### config.mk
export PLATFORM = asap7
export DESIGN_NAME = iddr_deser
export DESIGN_NICKNAME = d
export VERILOG_FILES = /design/src/rtl/iddr_deser_pkg.sv /design/src/rtl/iddr_capture.sv /design/src/rtl/iddr_deser.sv
export SDC_FILE = /design/constraint.sdc
export NUM_CORES = 1
export LEC_CHECK = 0
export ABC_AREA = 1
export BUFFER_PORTS_ARGS = -buffer_cell BUFx4_ASAP7_75t_R
export CORE_ASPECT_RATIO = 1.2
export CORE_MARGIN = 1
export CORE_UTILIZATION = 35
export CORNER = TC
export DETAILED_ROUTE_END_ITERATION = 7
export PLACE_DENSITY_LB_ADDON = 0.15
export SYNTH_ARGS = -nofsm -noshare
export SYNTH_HDL_FRONTEND = slang
export SYNTH_SLANG_ARGS = --single-unit
export TNS_END_PERCENT = 1
### constraint.sdc
# times in ps, capacitances in fF
create_clock -name clk -period 440 [get_ports clk]
set_input_delay 44 -clock clk [delete_from_list [all_inputs] [get_ports clk]]
set_output_delay 44 -clock clk [all_outputs]
set_load 10 [all_outputs]
### src/rtl/iddr_deser_pkg.sv
// Shared constants and sizing helpers for the DDR input deserialiser.
package iddr_deser_pkg;

  localparam int MAX_RATIO = 8;
  localparam int OFF_W     = $clog2(MAX_RATIO);

  function automatic int ratio_clog2(input int ratio);
    return $clog2(ratio);
  endfunction

endpackage

### src/rtl/iddr_capture.sv
// Dual-edge capture of DDR data, re-timed into a posedge-aligned rise/fall pair.
// This is the only block to swap for a vendor IDDR primitive.
module iddr_capture
  import iddr_deser_pkg::*;
#(
  parameter int WIDTH = 4
) (
  input  logic             clk,
  input  logic             rst_n,
  input  logic [WIDTH-1:0] d,
  output logic [WIDTH-1:0] pair_rise,
  output logic [WIDTH-1:0] pair_fall
);

  logic [WIDTH-1:0] rise_reg;
  logic [WIDTH-1:0] fall_reg;

  always_ff @(posedge clk or negedge rst_n) begin
    if (!rst_n) begin
      rise_reg  <= '0;
      pair_rise <= '0;
      pair_fall <= '0;
    end else begin
      rise_reg  <= d;
      // rise_reg still holds the previous posedge sample here, matching fall_reg
      pair_rise <= rise_reg;
      pair_fall <= fall_reg;
    end
  end

  always_ff @(negedge clk or negedge rst_n) begin
    if (!rst_n) begin
      fall_reg <= '0;
    end else begin
      fall_reg <= d;
    end
  end

endmodule

### src/rtl/iddr_deser.sv
// DDR deserialiser with bitslip word alignment.
// Optional: define IDDR_DESER_SLIP_COUNT_EN to build the saturating slip counter.
module iddr_deser
  import iddr_deser_pkg::*;
#(
  parameter int WIDTH = 4,
  parameter int RATIO = 4
) (
  input  logic                   clk,
  input  logic                   rst_n,
  input  logic [WIDTH-1:0]       d,
  input  logic                   bitslip,
  output logic [WIDTH*RATIO-1:0] q,
  output logic                   q_valid,
  output logic                   slip_pending,
  output logic [7:0]             slip_cnt
);

  localparam int HIST  = 2 * RATIO;
  localparam int PH_W  = (ratio_clog2(RATIO) > 1) ? ratio_clog2(RATIO) - 1 : 1;
  localparam int IDX_W = ratio_clog2(HIST);
  localparam logic [PH_W-1:0]  PH_LAST  = PH_W'(RATIO / 2 - 1);
  localparam logic [OFF_W-1:0] OFF_LAST = OFF_W'(RATIO - 1);

  logic [WIDTH-1:0]       pair_rise;
  logic [WIDTH-1:0]       pair_fall;
  logic [WIDTH-1:0]       hist_reg [HIST-2];
  logic [WIDTH-1:0]       hist_w   [HIST];
  logic [PH_W-1:0]        ph_reg;
  logic [OFF_W-1:0]       off_reg;
  logic [OFF_W-1:0]       off_next;
  logic [OFF_W-1:0]       sh;
  logic                   slip_pending_reg;
  logic                   primed_reg;
  logic [WIDTH*RATIO-1:0] q_reg;
  logic                   q_valid_reg;
  logic [WIDTH*RATIO-1:0] word_next;
  logic                   boundary;
  logic                   accept;
  logic                   apply;
  logic                   wrap;
  logic                   emit;

  iddr_capture #(
    .WIDTH(WIDTH)
  ) u_capture (
    .clk      (clk),
    .rst_n    (rst_n),
    .d        (d),
    .pair_rise(pair_rise),
    .pair_fall(pair_fall)
  );

  // hist_w[0] is the newest sample; the pair register forms the two youngest slots
  genvar gi;
  generate
    for (gi = 0; gi < HIST; gi++) begin : g_hist
      if (gi == 0) begin : g_fall
        assign hist_w[gi] = pair_fall;
      end else if (gi == 1) begin : g_rise
        assign hist_w[gi] = pair_rise;
      end else begin : g_old
        assign hist_w[gi] = hist_reg[gi-2];
      end
    end
  endgenerate

  always_ff @(posedge clk or negedge rst_n) begin
    if (!rst_n) begin
      for (int i = 0; i < HIST - 2; i++) begin
        hist_reg[i] <= '0;
      end
    end else begin
      for (int i = 0; i < HIST - 2; i++) begin
        hist_reg[i] <= hist_w[i];
      end
    end
  end

  assign boundary = (ph_reg == PH_LAST);
  assign accept   = bitslip & ~slip_pending_reg;
  assign apply    = boundary & slip_pending_reg;
  assign wrap     = apply & (off_reg == OFF_LAST);
  assign emit     = boundary & primed_reg & ~wrap;

  always_comb begin
    off_next = off_reg;
    if (apply) begin
      off_next = wrap ? '0 : off_reg + OFF_W'(1);
    end
  end

  // Each slip moves the word one sample later in the stream; since only the
  // current word is available, that window sits (RATIO - off) samples back.
  always_comb begin
    sh = '0;
    if (off_next != '0) begin
      sh = OFF_W'(RATIO) - off_next;
    end
  end

  generate
    for (gi = 0; gi < RATIO; gi++) begin : g_lane
      logic [IDX_W-1:0] idx;
      assign idx = IDX_W'(RATIO - 1 - gi) + IDX_W'(sh);
      assign word_next[gi*WIDTH +: WIDTH] = hist_w[idx];
    end
  endgenerate

  always_ff @(posedge clk or negedge rst_n) begin
    if (!rst_n) begin
      ph_reg           <= '0;
      off_reg          <= '0;
      slip_pending_reg <= 1'b0;
      primed_reg       <= 1'b0;
      q_reg            <= '0;
      q_valid_reg      <= 1'b0;
    end else begin
      ph_reg           <= boundary ? '0 : ph_reg + PH_W'(1);
      off_reg          <= off_next;
      slip_pending_reg <= accept | (slip_pending_reg & ~boundary);
      if (boundary) begin
        primed_reg <= 1'b1;
      end
      q_valid_reg <= emit;
      if (emit) begin
        q_reg <= word_next;
      end
    end
  end

`ifdef IDDR_DESER_SLIP_COUNT_EN
  logic [7:0] slip_cnt_reg;

  always_ff @(posedge clk or negedge rst_n) begin
    if (!rst_n) begin
      slip_cnt_reg <= '0;
    end else if (accept && (slip_cnt_reg != 8'hFF)) begin
      slip_cnt_reg <= slip_cnt_reg + 8'd1;
    end
  end

  assign slip_cnt = slip_cnt_reg;
`else
  assign slip_cnt = 8'd0;
`endif

  assign q            = q_reg;
  assign q_valid      = q_valid_reg;
  assign slip_pending = slip_pending_reg;

endmodule

==> flow_results.org, run 1 <==
** Run status
- The flow ran to the end, and the final reports show no timing, DRC or antenna violations.

** Power
- Across the VDD grid, the largest voltage drop is around 6300 uV.
- Registers are responsible for about a fifth of the overall power.
- The analysis attributes to cell leakage a power of 0.0390 uW.
- Net switching power :: 511 uW
- The share of total power dissipated in combinational logic is around two thirds.
- Power after layout :: just under 1000 uW
- Dividing total power by cell area gives a power density of ~16,000 mW/mm^2.
- Switching power share of the total :: 51.8%
- In this run, the clock network consumes between 10 and 15% of the power.
- Cell internal power was estimated by the tool at roughly 480 uW.

** Finish
- Fill cells in the final layout number 805.
- 0 antenna diodes ended up in the layout.
- Most common cell after layout, fill and taps aside :: INVx1_ASAP7_75t_R
- Fraction of layout instances using a drive strength above 1 :: between 20% and 30%
- Final net count :: roughly 500
- Commonest cells after routing, fill and taps aside :: INVx1_ASAP7_75t_R (72), DFFASRHQNx1_ASAP7_75t_R (63), TIEHIx1_ASAP7_75t_R (63)
- The register with the most flip-flops in the layout has 24 of them.
- From synthesis to final layout, the design area changed by 18.6%.

** Critical path
- By startpoint and endpoint, the worst setup path is classified as reg -> reg.
- In this run the worst path has a maximum fanout of 16.
- Critical Path Slowest Stage Cell :: DFFASRHQNx1_ASAP7_75t_R
- On the worst path, the slowest cell contributes a delay of ~83 ps.
- Setup slack of the worst register-to-register path :: approximately 71 ps
- Worst Path Arrival :: 425 ps
- STA classifies the critical path startpoint as a register.
- Top Family by Delay on Critical Path :: simple AND/OR/NAND/NOR gates
- Walking the worst path, the cells encountered are NOR2x2 > NAND2x1 > NAND2x1 > AOI21x1 > NOR2x2 > INVx3 > AOI21x1 > NAND2x1 > AOI21x1.
- Together, buffers and inverters on the worst path number 1.
- The worst register-to-register path begins at boundary.
- For the worst flop-to-flop path, the logic depth is 9.
- STA classifies the critical path endpoint as a register.
- Endpoint of the worst-slack reg-to-reg timing path :: q[5]
- Data on the critical path is required at its endpoint by ~500 ps.

** Routing
- Violation count after the first detailed-routing iteration :: between 60 and 70
- Vias :: ~3,300
- Antenna violation net count after detailed routing :: 0
- DRC violation count after routing :: 0
- The final layout contains routed wiring with a total length of ~940 um.
- Before antenna repair, the detailed router went through 2 iterations.
- Ratio of routed vias to standard cells :: 5.53
- Dividing the detail-routed wire length by the instance count gives 1.58 um.

** Synthesis
- Flops & latches, synth :: 63
- Top cell type by total area after synthesis :: DFFASRHQNx1_ASAP7_75t_R
- Ranked by total cell area, the synthesized netlist is headed by DFFASRHQNx1_ASAP7_75t_R (45%), OAI21x1_ASAP7_75t_R (12%), NAND2x1_ASAP7_75t_R (8.8%).
- Post-synthesis async set-or-reset flop share :: between 90% and 100%
- In the synthesized netlist, the number of instances is 390.
- The synthesized netlist contains 25 unique library cells.
- Area share of the leading cell type in the synthesized netlist :: a little under half
- Summing every instance area after synthesis gives 52.6 sq um.
- The most used flip-flop cell after synthesis is DFFASRHQNx1_ASAP7_75t_R.
- Register area share after synthesis :: a little under half
- For this run, the number of Yosys warnings is 1.
- Post-Syn Area per Cell :: 0.135 sq um

** Placement
- Detailed placer's ending HPWL :: roughly 750 um
- Global placer's final weighted congestion :: ~0.54
- Number of port buffers :: 24

** STA
- Setup total negative slack on the finished layout was measured at 0 ps.
- For the pin with the worst max-slew slack, the measured transition is 140 ps.
- In this run the tightest slew margin relative to its limit is 56.1%.
- The smallest clock period supported by the final layout is computed as approximately 370 ps.
- For the final database, setup skew stands at 17.4 ps.
- Period utilization :: between 80% and 90%
- Setup violations remaining at the end of the flow were counted as 0.
- Max frequency :: roughly 2700 MHz
- RSZ-0062 raised after global routing :: false
- Max-slew violation total from the final report :: 0
- The final-report hold violation count is 0.

** Floorplan
- Measured along the y axis, the die boundary spans between 15 and 20 um.
- After floorplanning, the core was divided into 49 placement rows.
- The die covers ~200 sq um.
- 33 I/O pins were placed.
- Starting density of the core :: a little over a third
- The core region is 147 sq um.
- The floorplan step set the die width to around 13 um.

** Clocking
- Clock H-tree levels :: 3
- Number of cells upsized or downsized after cts :: 0
- Clock latency reported for the late side of the worst-skew pair :: ~76 ps
- Clock sink total :: 63
- TritonCTS built the clock tree.
- Clock buffers created by TritonCTS :: 9
- The cell sitting at the root of the clock tree is a BUFx4_ASAP7_75t_R.
- Count of hold-fix buffers inserted at cts :: 5
- After clock tree synthesis, the clock-pin slew on the worst setup and hold paths is ~21 ps.
- No sink is reached through more buffers than the 2 on the longest clock path.
- Once the clock tree was built, the setup fixing pass inserted 0 buffers.

** Hold path
- The worst hold path was traced through 2 stages.
- The worst hold path terminates at u_capture.rise_reg[2].
- Beginning of the worst hold path :: d[2]
- In this run the worst hold path is classified as in -> reg.

** Global route
- Wire length of the first global-routing pass :: roughly 1600 um
- The via count of the first global-routing pass was 3,255.
- Total grt overflow :: 0
- Total global-route track usage :: under 10%
- Entering global routing, the biggest net connects 42 pins.

** Flow run
- Max-capacitance violation count :: 0
-- layer usage --
layer | GRT usage, % | routed length, um | part of all wire (%) | up-vias
M7 | 0 | 0 | 0 | -
M5 | 1.73 | 23 | 2.4 | 0
M1 | - | - | - | 1322
M6 | 0 | 0 | 0 | 0
M3 | 13.0 | 501 | 53 | 100
M4 | 2.03 | 47 | 5.0 | 24
M2 | 13.3 | 366 | 39 | 1835
-- power by group through the flow --
stage	clock (uW)	sequential, uW	combinational (uW)
global route	146	210	680
detailed placement	2.57	212	650
CTS	139	208	651
finish	135	207	644
floorplan	2.57	209	561
global placement	2.57	211	648
-- logic make-up (layout without fill, tap and decap cells) --
| logic type | after synthesis | in the layout | share of synthesized area (%) |
|---|---|---|---|
| and+or+nand+nor | 126 | 126 | 22.5 |
| AOI/OAI and AO/OA | 105 | 105 | 22.4 |
| DFF | 63 | 63 | 45.4 |
| other | 2 | 71 | 0.166 |
| buffers and inverters | 93 | 129 | 9.18 |
| xor gates and xnor gates | 1 | 1 | 0.305 |
-- per-stage QoR --
step	worst slack, ps	cell area (sq um)	hold WS [ps]	cells	utilization (%)
floorplan	99.7	55.6	22.8	459	-
global placement	76.0	60.0	47.1	568	40.7
detailed placement	73.4	60.0	47.3	568	40.7
CTS	69.8	62.2	2.52	591	42.3
global route	52.7	62.4	0.0388	593	42.4
finish	70.5	62.4	5.34	593	42.4
-- worst register-to-register path, delay by kind of cell, from the launching register on --
family	cells	stage delay, ps
AOI/OAI and AO/OA	3	83
and+or+nand+nor	5	167
buffers and inverters	1	31
DFF	1	83
-- cell type report --
| cell class | instances | area [sq um] | share of cell area (%) |
|---|---|---|---|
| Clock buffer | 12 | 1.53 | 2.45 |
| Multi-Input combinational cell | 232 | 23.8 | 38.1 |
| Sequential cell | 63 | 23.9 | 38.3 |
| Timing Repair Buffer | 38 | 3.57 | 5.73 |
| Clock inverter | 7 | 0.423 | 0.678 |
| Inverter | 72 | 3.22 | 5.16 |
| Tap cell | 98 | 2.86 | 4.58 |
| Tie cell | 71 | 3.11 | 4.98 |
-- how the worst max path moves through the flow --
stage               cells past startpoint    startpoint     to
floorplan                               9  slip_pending  q[11]
global placement                        9      boundary  q[10]
detailed placement                      9      boundary   q[6]
CTS                                     9      boundary   q[5]
global route                            9      boundary   q[5]
finish                                  9      boundary   q[5]
-- Yosys cell counts (3+ instances only) --
cell                      n
AND2x2_ASAP7_75t_R       25
OA21x2_ASAP7_75t_R       18
NAND3x1_ASAP7_75t_R       3
BUFx2_ASAP7_75t_R        17
NOR3x1_ASAP7_75t_R        3
AO21x1_ASAP7_75t_R        7
OAI21x1_ASAP7_75t_R      54
DFFASRHQNx1_ASAP7_75t_R  63
INVx1_ASAP7_75t_R        69
INVx2_ASAP7_75t_R         3
NAND2x1_ASAP7_75t_R      53
AOI21x1_ASAP7_75t_R      26
NOR2x1_ASAP7_75t_R       34
Power figures use the tool's default switching activity.
==> run 2, diff against run 1 <==
==> constraint.sdc (replaced) <==
# times in ps, capacitances in fF
create_clock -name clk -period 300 [get_ports clk]
set_input_delay 30 -clock clk [delete_from_list [all_inputs] [get_ports clk]]
set_output_delay 30 -clock clk [all_outputs]
set_load 10 [all_outputs]
==> run 2 against run 1 <==
- cell count rose by 4.2%
- critical endpoint is now q[7]
- wire length rose by 4.9%
- die area did not move
- via count rose by 4.5%
- utilization rose by 2.4 points
==> flow_results.org, run 2 (synthesis results as in run 1) <==
** Power
- The switching power total came to 773 uW (+51%).
- Combinational share of power :: 64.3% (-1.0 points)
- The standby leakage power was 0.0442 uW (+14%).
- Power after layout :: 1590 uW (+61%)
- Pwr Density :: 24,100 mW/mm^2 (+53%)
- Proportion of power drawn by flip-flops and latches :: 19.0% (-2.0 points)
- Peak ir drop on the vdd network :: 11,200 uV (+79%)
- Clock share of power :: 16.8% (+3.1 points)
- The switching part of the total came to 48.6% (-3.2 points).
- The internal power consumption came to 817 uW (+72%).

** Finish
- Growth of design area from synthesis to finish :: 25.5%
- Commonest cells after routing, fill and taps aside :: INVx1_ASAP7_75t_R (71), DFFASRHQNx1_ASAP7_75t_R (63), TIEHIx1_ASAP7_75t_R (63)
- Final net count :: 522 (+4.8%)
- The number of standard cells in the final layout excluding fillers came to 618 (+4.2%).
- Combined flip-flop and latch cell area :: 23.9 sq um (unchanged)
- The flip-flop count of the largest register, all copies and words added was 24 (unchanged).
- Fraction of layout instances using a drive strength above 1 :: 26.5% (+4.9 points)
- The final standard cell area without fillers was 66.0 sq um (+5.7%).
- Number of diodes added for antenna fixing :: 0 (unchanged)
- The final-layout fill cell count was 819 (+1.7%).
- Most common cell after layout, fill and taps aside :: INVx1_ASAP7_75t_R
- The footprint of the multi-input gates was 24.1 sq um (+1.2%).

** Routing
- The via count came to 3,428 (+4.5%).
- Routed wirelength normalized by instance count :: 1.59 um (+0.66%)
- DRT Pass-1 Iters :: 2 (unchanged)
- DRC violation count after routing :: 0 (unchanged)
- The M2 routed wirelength after detailed routing was 401 um (+9.6%).
- Antenna violation net count after detailed routing :: 0 (unchanged)
- M3 Wirelength :: 519 um (+3.6%)
- WL final :: 985 um (+4.9%)
- The M4 routed wirelength is 39 um (-17%).
- Violation count after the first detailed-routing iteration :: 46 (-26%)
- The mean number of vias per cell was 5.55 (+0.25%).

** STA
- The worst clock skew is 17.9 ps (+0.485 ps).
- Max-slew violation total from the final report :: 0 (unchanged)
- Number of hold violations in the final report :: 0 (unchanged)
- Period utilization :: 96.1% (+12 points)
- The worst path setup slack after routing is 11.6 ps (-59.0 ps).
- Post-route minimum period :: 288 ps (-81.0 ps)
- The worst slew slack as a fraction of its limit is 72.6% (+16 points).
- WHS :: 8.12 ps (+2.79 ps)
- Setup repair after global routing could not meet its margin everywhere.
- Actual slew at the worst max-slew pin :: 87.8 ps (-52.6 ps)
- The maximum clock rate came to 3470 MHz (+28%).
- The setup violation total in the final timing report is 0 (unchanged).

** Floorplan
- Die Height :: 15.4 um (unchanged)
- Std-Cell Core Area :: 147 sq um (unchanged)
- Die W :: 13.2 um (unchanged)
- Total I/O pin count :: 33 (unchanged)
- The area of the die is 203 sq um (unchanged).
- The starting density of the core was 35.7% (unchanged).
- The number of rows created at floorplan was 49 (unchanged).

** Placement
- Number of port buffers :: 24 (unchanged)
- Placed inst area :: 62.2 sq um (+3.7%)
- The number of cells in the design after placement is 587 (+3.3%).
- The setup slack after placement came to 1.14 ps (-72.3 ps).
- The weighted congestion reported at the end of routability-driven placement was 0.582 (+8.4%).
- The HPWL after detailed placement was 785 um (+4.7%).

** Critical path
- STA classifies the critical path endpoint as a register.
- The worst-path maximum fanout was 27 (+11).
- Setup slack of the worst register-to-register path :: 12 ps (-59 ps)
- Ordered cell list for the critical path :: NOR2x2 > XOR2x2 > BUFx10 > NAND2x1 > NAND2x1 > OAI21x1 > NAND2x1 > NAND2x1 > AOI21x1
- The critical path starts at boundary.
- Endpoint of the worst setup timing path :: q[7]
- Among the stages of the critical path, the cell type that occurs most often is NAND2x1_ASAP7_75t_R.
- The worst setup path is launched from a register.
- Worst flop-to-flop path startpoint :: boundary
- WP data required :: 345 ps (-150 ps)
- Critical Path Slowest Stage Cell :: DFFASRHQNx1_ASAP7_75t_R
- The critical path arrival came to 334 ps (-91 ps).
- Endpoint of the worst-slack reg-to-reg timing path :: q[7]
- The critical path is of the reg -> reg type.
- The count of cells along the worst register-to-register path was 9 (unchanged).
- Largest stage delay on the critical path :: 69 ps (-14 ps)

** Clocking
- Clock H-tree levels :: 3 (unchanged)
- Library cell used as clock root buffer :: BUFx4_ASAP7_75t_R
- TritonCTS built the clock tree.
- Clock buffers created by TritonCTS :: 9 (unchanged)
- Largest buffer count on any clock path :: 2 (unchanged)
- Clock latency reported for the late side of the worst-skew pair :: 77 ps (about the same)
- The number of sinks on the clock net came to 63 (unchanged).
- Clock-pin transition on the worst setup and hold timing paths :: 23 ps (+2 ps)

** Flow run
- Max-capacitance violation count :: 0 (unchanged)

** Global route
- The total overflow reported by the global router was 0 (unchanged).
- The first-pass GRT wire length was 1610 um (+1.5%).
- Vias in the first global route :: 3,312 (+1.8%)
- Total global-route track usage :: 6.33% (+0.15 points)
- Pin count of the biggest net entering global routing :: 28 (-33%)

** Run status
- Result of the run :: finished clean

** Hold path
- In this run the worst hold path is classified as in -> reg.
[run 2: how the worst min path moves through the flow]
stage / from / to / slack [ps] / depth (start not counted)
detailed placement: rst_n / u_capture.pair_fall[1] / 41 / 1
CTS: d[1] / u_capture.rise_reg[1] / 5 / 3
global placement: rst_n / u_capture.pair_fall[1] / 41 / 1
finish: d[0] / u_capture.rise_reg[0] / 8 / 3
floorplan: rst_n / boundary / 9 / 0
global route: d[1] / u_capture.rise_reg[1] / 2 / 3
[run 2: final cells by class]
type	count	area share (%)
tie cells	71	4.71
clock buffers	13	3.49
multi-input cells	232	36.5
clock inverters	7	0.597
inverters	72	4.91
repair buffers	62	9.26
well taps	98	4.33
flip-flops and latches	63	36.2
[run 2: what timing repair did]
action / in CTS / in global routing
hold buffers: 11 / 0
pin swaps: 1 / 1
gates resized for setup: 1 / 3
endpoints found under the setup margin: 1 / 11
hold endpoints to repair: 16 / 0
setup buffers: 0 / 1
[run 2: power by group through the flow]
stage / Combinational [uW] / Sequential (uW) / Clock (uW)
after detailed placement: 1020 / 309 / 3.77
after global routing: 1070 / 305 / 279
after CTS: 1020 / 303 / 270
final: 1020 / 302 / 266
after floorplan: 828 / 307 / 3.77
after global placement: 1010 / 308 / 3.77
[run 2: per-stage QoR]
step | TNS (ps) | util, %
floorplan | -281 | -
global placement | 0 | 42.2
detailed placement | 0 | 42.2
CTS | 0 | 44.6
global route | -1.66 | 44.8
finish | 0 | 44.8
[run 2: metal layers]
| layer | share of wire, % | vias to the layer above | global-route usage (%) |
|---|---|---|---|
| M1 | - | 1371 | - |
| M7 | 0 | - | 0 |
| M2 | 41 | 1936 | 13.9 |
| M5 | 2.4 | 0 | 1.69 |
| M4 | 4.0 | 27 | 2.01 |
| M3 | 53 | 94 | 13.2 |
| M6 | 0 | 0 | 0 |
[run 2: worst max-delay path: cells and delay by family, from the launching register on]
kind / cells / cell delay (ps)
AND/OR/NAND/NOR: 5 / 87
buffers and inverters: 1 / 33
flip-flops: 1 / 69
XOR/XNOR: 1 / 48
AO/OA/AOI/OAI: 2 / 29
==> run 3, diff against run 2 <==
==> constraint.sdc (replaced) <==
# times in ps, capacitances in fF
create_clock -name clk -period 320 [get_ports clk]
set_input_delay 32 -clock clk [delete_from_list [all_inputs] [get_ports clk]]
set_output_delay 32 -clock clk [all_outputs]
set_load 10 [all_outputs]
==> run 3 against run 2 <==
- setup slack improved by 3.7 ps
- non-clock buffer count decreased by 7
- via count decreased by 0.93%
- maximum frequency is 5.4% lower
- cell area decreased by 2.8%
- sequential share of layout area is 1.0 points higher
- combinational power shrank 8%
- largest power group unchanged
==> flow_results.org, run 3 (synthesis results as in run 1) <==
** Run status
- Result of the run :: finished clean

** Finish
- The antenna cell count was 0 (unchanged).
- Final net count :: 515 (-1.3%)
- The final standard cell area without fillers is 64.2 sq um (-2.8%).
- Growth of design area from synthesis to finish :: 22.0%
- The utilization after layout is 43.6% (-1.2 points).
- Post-route insts no fill :: 610 (-1.3%)
- The top cell types in the final layout, fill and taps aside, are INVx1_ASAP7_75t_R (71), DFFASRHQNx1_ASAP7_75t_R (63), TIEHIx1_ASAP7_75t_R (63).
- Fraction of layout instances using a drive strength above 1 :: 25.0% (-1.5 points)
- Area used by multi-input combinational logic :: 24.0 sq um (-0.48%)
- Combined flip-flop and latch cell area :: 23.9 sq um (unchanged)
- The final-layout fill cell count came to 789 (-3.7%).
- The flip-flop count of the largest register, all copies and words added came to 24 (unchanged).
- The library cell used most frequently in the layout, excluding fill and tap cells, is INVx1_ASAP7_75t_R.

** Critical path
- The critical path arrival came to 350 ps (+16 ps).
- The worst-path maximum fanout is 11 (-59%).
- Critical Path Slowest Stage Cell :: DFFASRHQNx1_ASAP7_75t_R
- The data required time at the worst endpoint came to 365 ps (+19 ps).
- The critical path goes through NOR2x2 > NAND2x2 > INVx1 > NOR3x2 > NOR2x2 > BUFx3 > NAND2x1 > NAND2x1 > NAND2x1 > AOI21x1.
- Endpoint of the worst-slack reg-to-reg timing path :: q[4]
- The largest incremental delay on the critical path was 75 ps (+6 ps).
- Worst flop-to-flop path startpoint :: slip_pending
- Setup slack of the worst register-to-register path :: 15 ps (+4 ps)
- Kind of end point of the critical path :: register
- The worst setup path is launched from a register.
- Worst Reg-to-Reg Cells :: 10 (+1)
- The critical path in this run is classified as reg -> reg.
- In this design, the critical path's most frequently occurring cell is NAND2x1_ASAP7_75t_R.

** Routing
- The number of DRC violations after detailed-routing iteration 0 is 39 (-15%).
- The routed length per placed instance was 1.62 um (+1.9%).
- WL final :: 991 um (+0.61%)
- The first-pass iteration count of the detailed router was 2 (unchanged).
- Antenna violation net count after detailed routing :: 0 (unchanged)
- DRC violation count after routing :: 0 (unchanged)
- The via count was 3,396 (-0.93%).
- The mean number of vias per cell is 5.57 (+0.37%).

** STA
- The shortest clock period the worst path allows after layout is 305 ps (+16.3 ps).
- The worst clock skew came to 16.7 ps (-1.17 ps).
- The final-report hold violation count was 0 (unchanged).
- RSZ-0062 raised after global routing :: false
- Max-slew violation total from the final report :: 0 (unchanged)
- Max frequency :: 3280 MHz (-5.4%)
- The worst path setup slack after routing was 15.3 ps (+3.67 ps).
- The worst slew slack as a fraction of its limit is 71.5% (-1.1 points).
- The final worst-path cycle share was 95.2% (-0.91 points).
- Setup violations, final :: 0 (unchanged)
- The transition at the pin with the smallest max-transition slack came to 91.2 ps (+3.42 ps).

** Floorplan
- Area of the die :: 203 sq um (unchanged)
- Die Height :: 15.4 um (unchanged)
- Die W :: 13.2 um (unchanged)
- Std-Cell Core Area :: 147 sq um (unchanged)
- The starting density of the core came to 35.7% (unchanged).
- The number of top-level pins came to 33 (unchanged).
- Number of core rows :: 49 (unchanged)

** Global route
- Total global-route track usage :: 6.25% (-0.079 points)
- The via count of the first global-routing pass came to 3,170 (-4.3%).
- The pin count of the biggest net entering global routing was 28 (unchanged).
- The first-pass GRT wire length was 1580 um (-1.9%).
- Total grt overflow :: 0 (unchanged)

** Flow run
- Max-capacitance violation count :: 0 (unchanged)

** Clocking
- The clock slew at the register clock pins of the worst setup and hold paths came to 21 ps (-2 ps).
- Library cell used as clock root buffer :: BUFx4_ASAP7_75t_R
- The depth of the CTS H-tree was 3 (unchanged).
- Clock buffers created by TritonCTS :: 9 (unchanged)
- Largest buffer count on any clock path :: 2 (unchanged)
- Clock latency reported for the late side of the worst-skew pair :: 75 ps (-2 ps)
- CTS tree :: built
- Clock sink total :: 63 (unchanged)
- Number of cells upsized or downsized after cts :: 0 (-1)

** Power
- The standby leakage power was 0.0413 uW (-6.5%).
- Pwr Density :: 21,900 mW/mm^2 (-9.2%)
- Peak ir drop on the vdd network :: 8780 uV (-22%)

** Placement
- The instance area after placement came to 61.5 sq um (-1.1%).
- The number of cells in the design after placement was 581 (-1.0%).
- Number of port buffers :: 24 (unchanged)
- Global placer's final weighted congestion :: 0.557 (-4.3%)
- The setup slack after placement is 13.6 ps (+12.5 ps).
- Detailed placer's ending HPWL :: 776 um (-1.1%)

** Hold path
- Beginning of the worst hold path :: d[2]
- The path with the worst hold slack has its endpoint at u_capture.rise_reg[2].
- In this run the worst hold path is classified as in -> reg.
- The cell count of the worst hold path was 3 (unchanged).
## run 3: cell types whose count changed in the layout (fill, tap and decap cells not counted), sizes merged
cell	previous run	this run
BUF	75	69
INV	79	77
## run 3: worst max-delay path by stage
stage | slack, ps | end | cells after the start | startpoint
finish | 15 | q[4] | 10 | slip_pending
detailed placement | 14 | q[5] | 10 | slip_pending
floorplan | -4 | q[12] | 9 | boundary
CTS | 12 | q[4] | 10 | slip_pending
global route | 0.9 | q[5] | 10 | slip_pending
global placement | 18 | q[5] | 10 | slip_pending
## run 3: critical path: cells and delay by family, from the launching register on
family / cells / cell delay, ps
AOI/OAI and AO/OA: 1 / 12
DFF: 1 / 75
and+or+nand+nor: 7 / 133
buffers and inverters: 2 / 63
## run 3: cell type report
cell class / instances / share of cell area (%)
flip-flops and latches: 63 / 37.2
clock inverters: 5 / 0.386
multi-input cells: 232 / 37.4
tie cells: 71 / 4.84
clock buffers: 14 / 2.61
well taps: 98 / 4.45
inverters: 72 / 5.05
repair buffers: 55 / 8.07
## run 3: timing repair
action,in CTS,in global routing
hold buffers,11,0
setup buffers,0,0
endpoints found under the hold margin,17,0
## run 3: through the flow
stage               setup TNS (ps)  power, uW  hold WS (ps)
CTS                              0       1420          9.19
global placement                 0       1230          43.5
finish                           0       1400          10.8
global route                     0       1460          7.12
floorplan                    -13.7       1070          10.8
detailed placement               0       1230          43.5
## run 3: power by group
part / leakage (uW) / internal (uW) / switching (uW)
Sequential: 0.0113 / 262 / 21.7
Clock: 0.00231 / 98.8 / 88.1
Combinational: 0.0277 / 331 / 603
Total: 0.0413 / 692 / 713
## run 3: routing by layer
metal  wire length, um  global-route usage (%)  vias to the layer above  share of wire (%)
M7                   0                       0                        -                  0
M6                   0                       0                        0                  0
M5                  23                    1.65                        0                2.3
M4                  48                    1.99                       28                4.8
M3                 515                    13.0                      112                 52
M2                 404                    13.9                     1900                 41
M1                   -                       -                     1356                  -
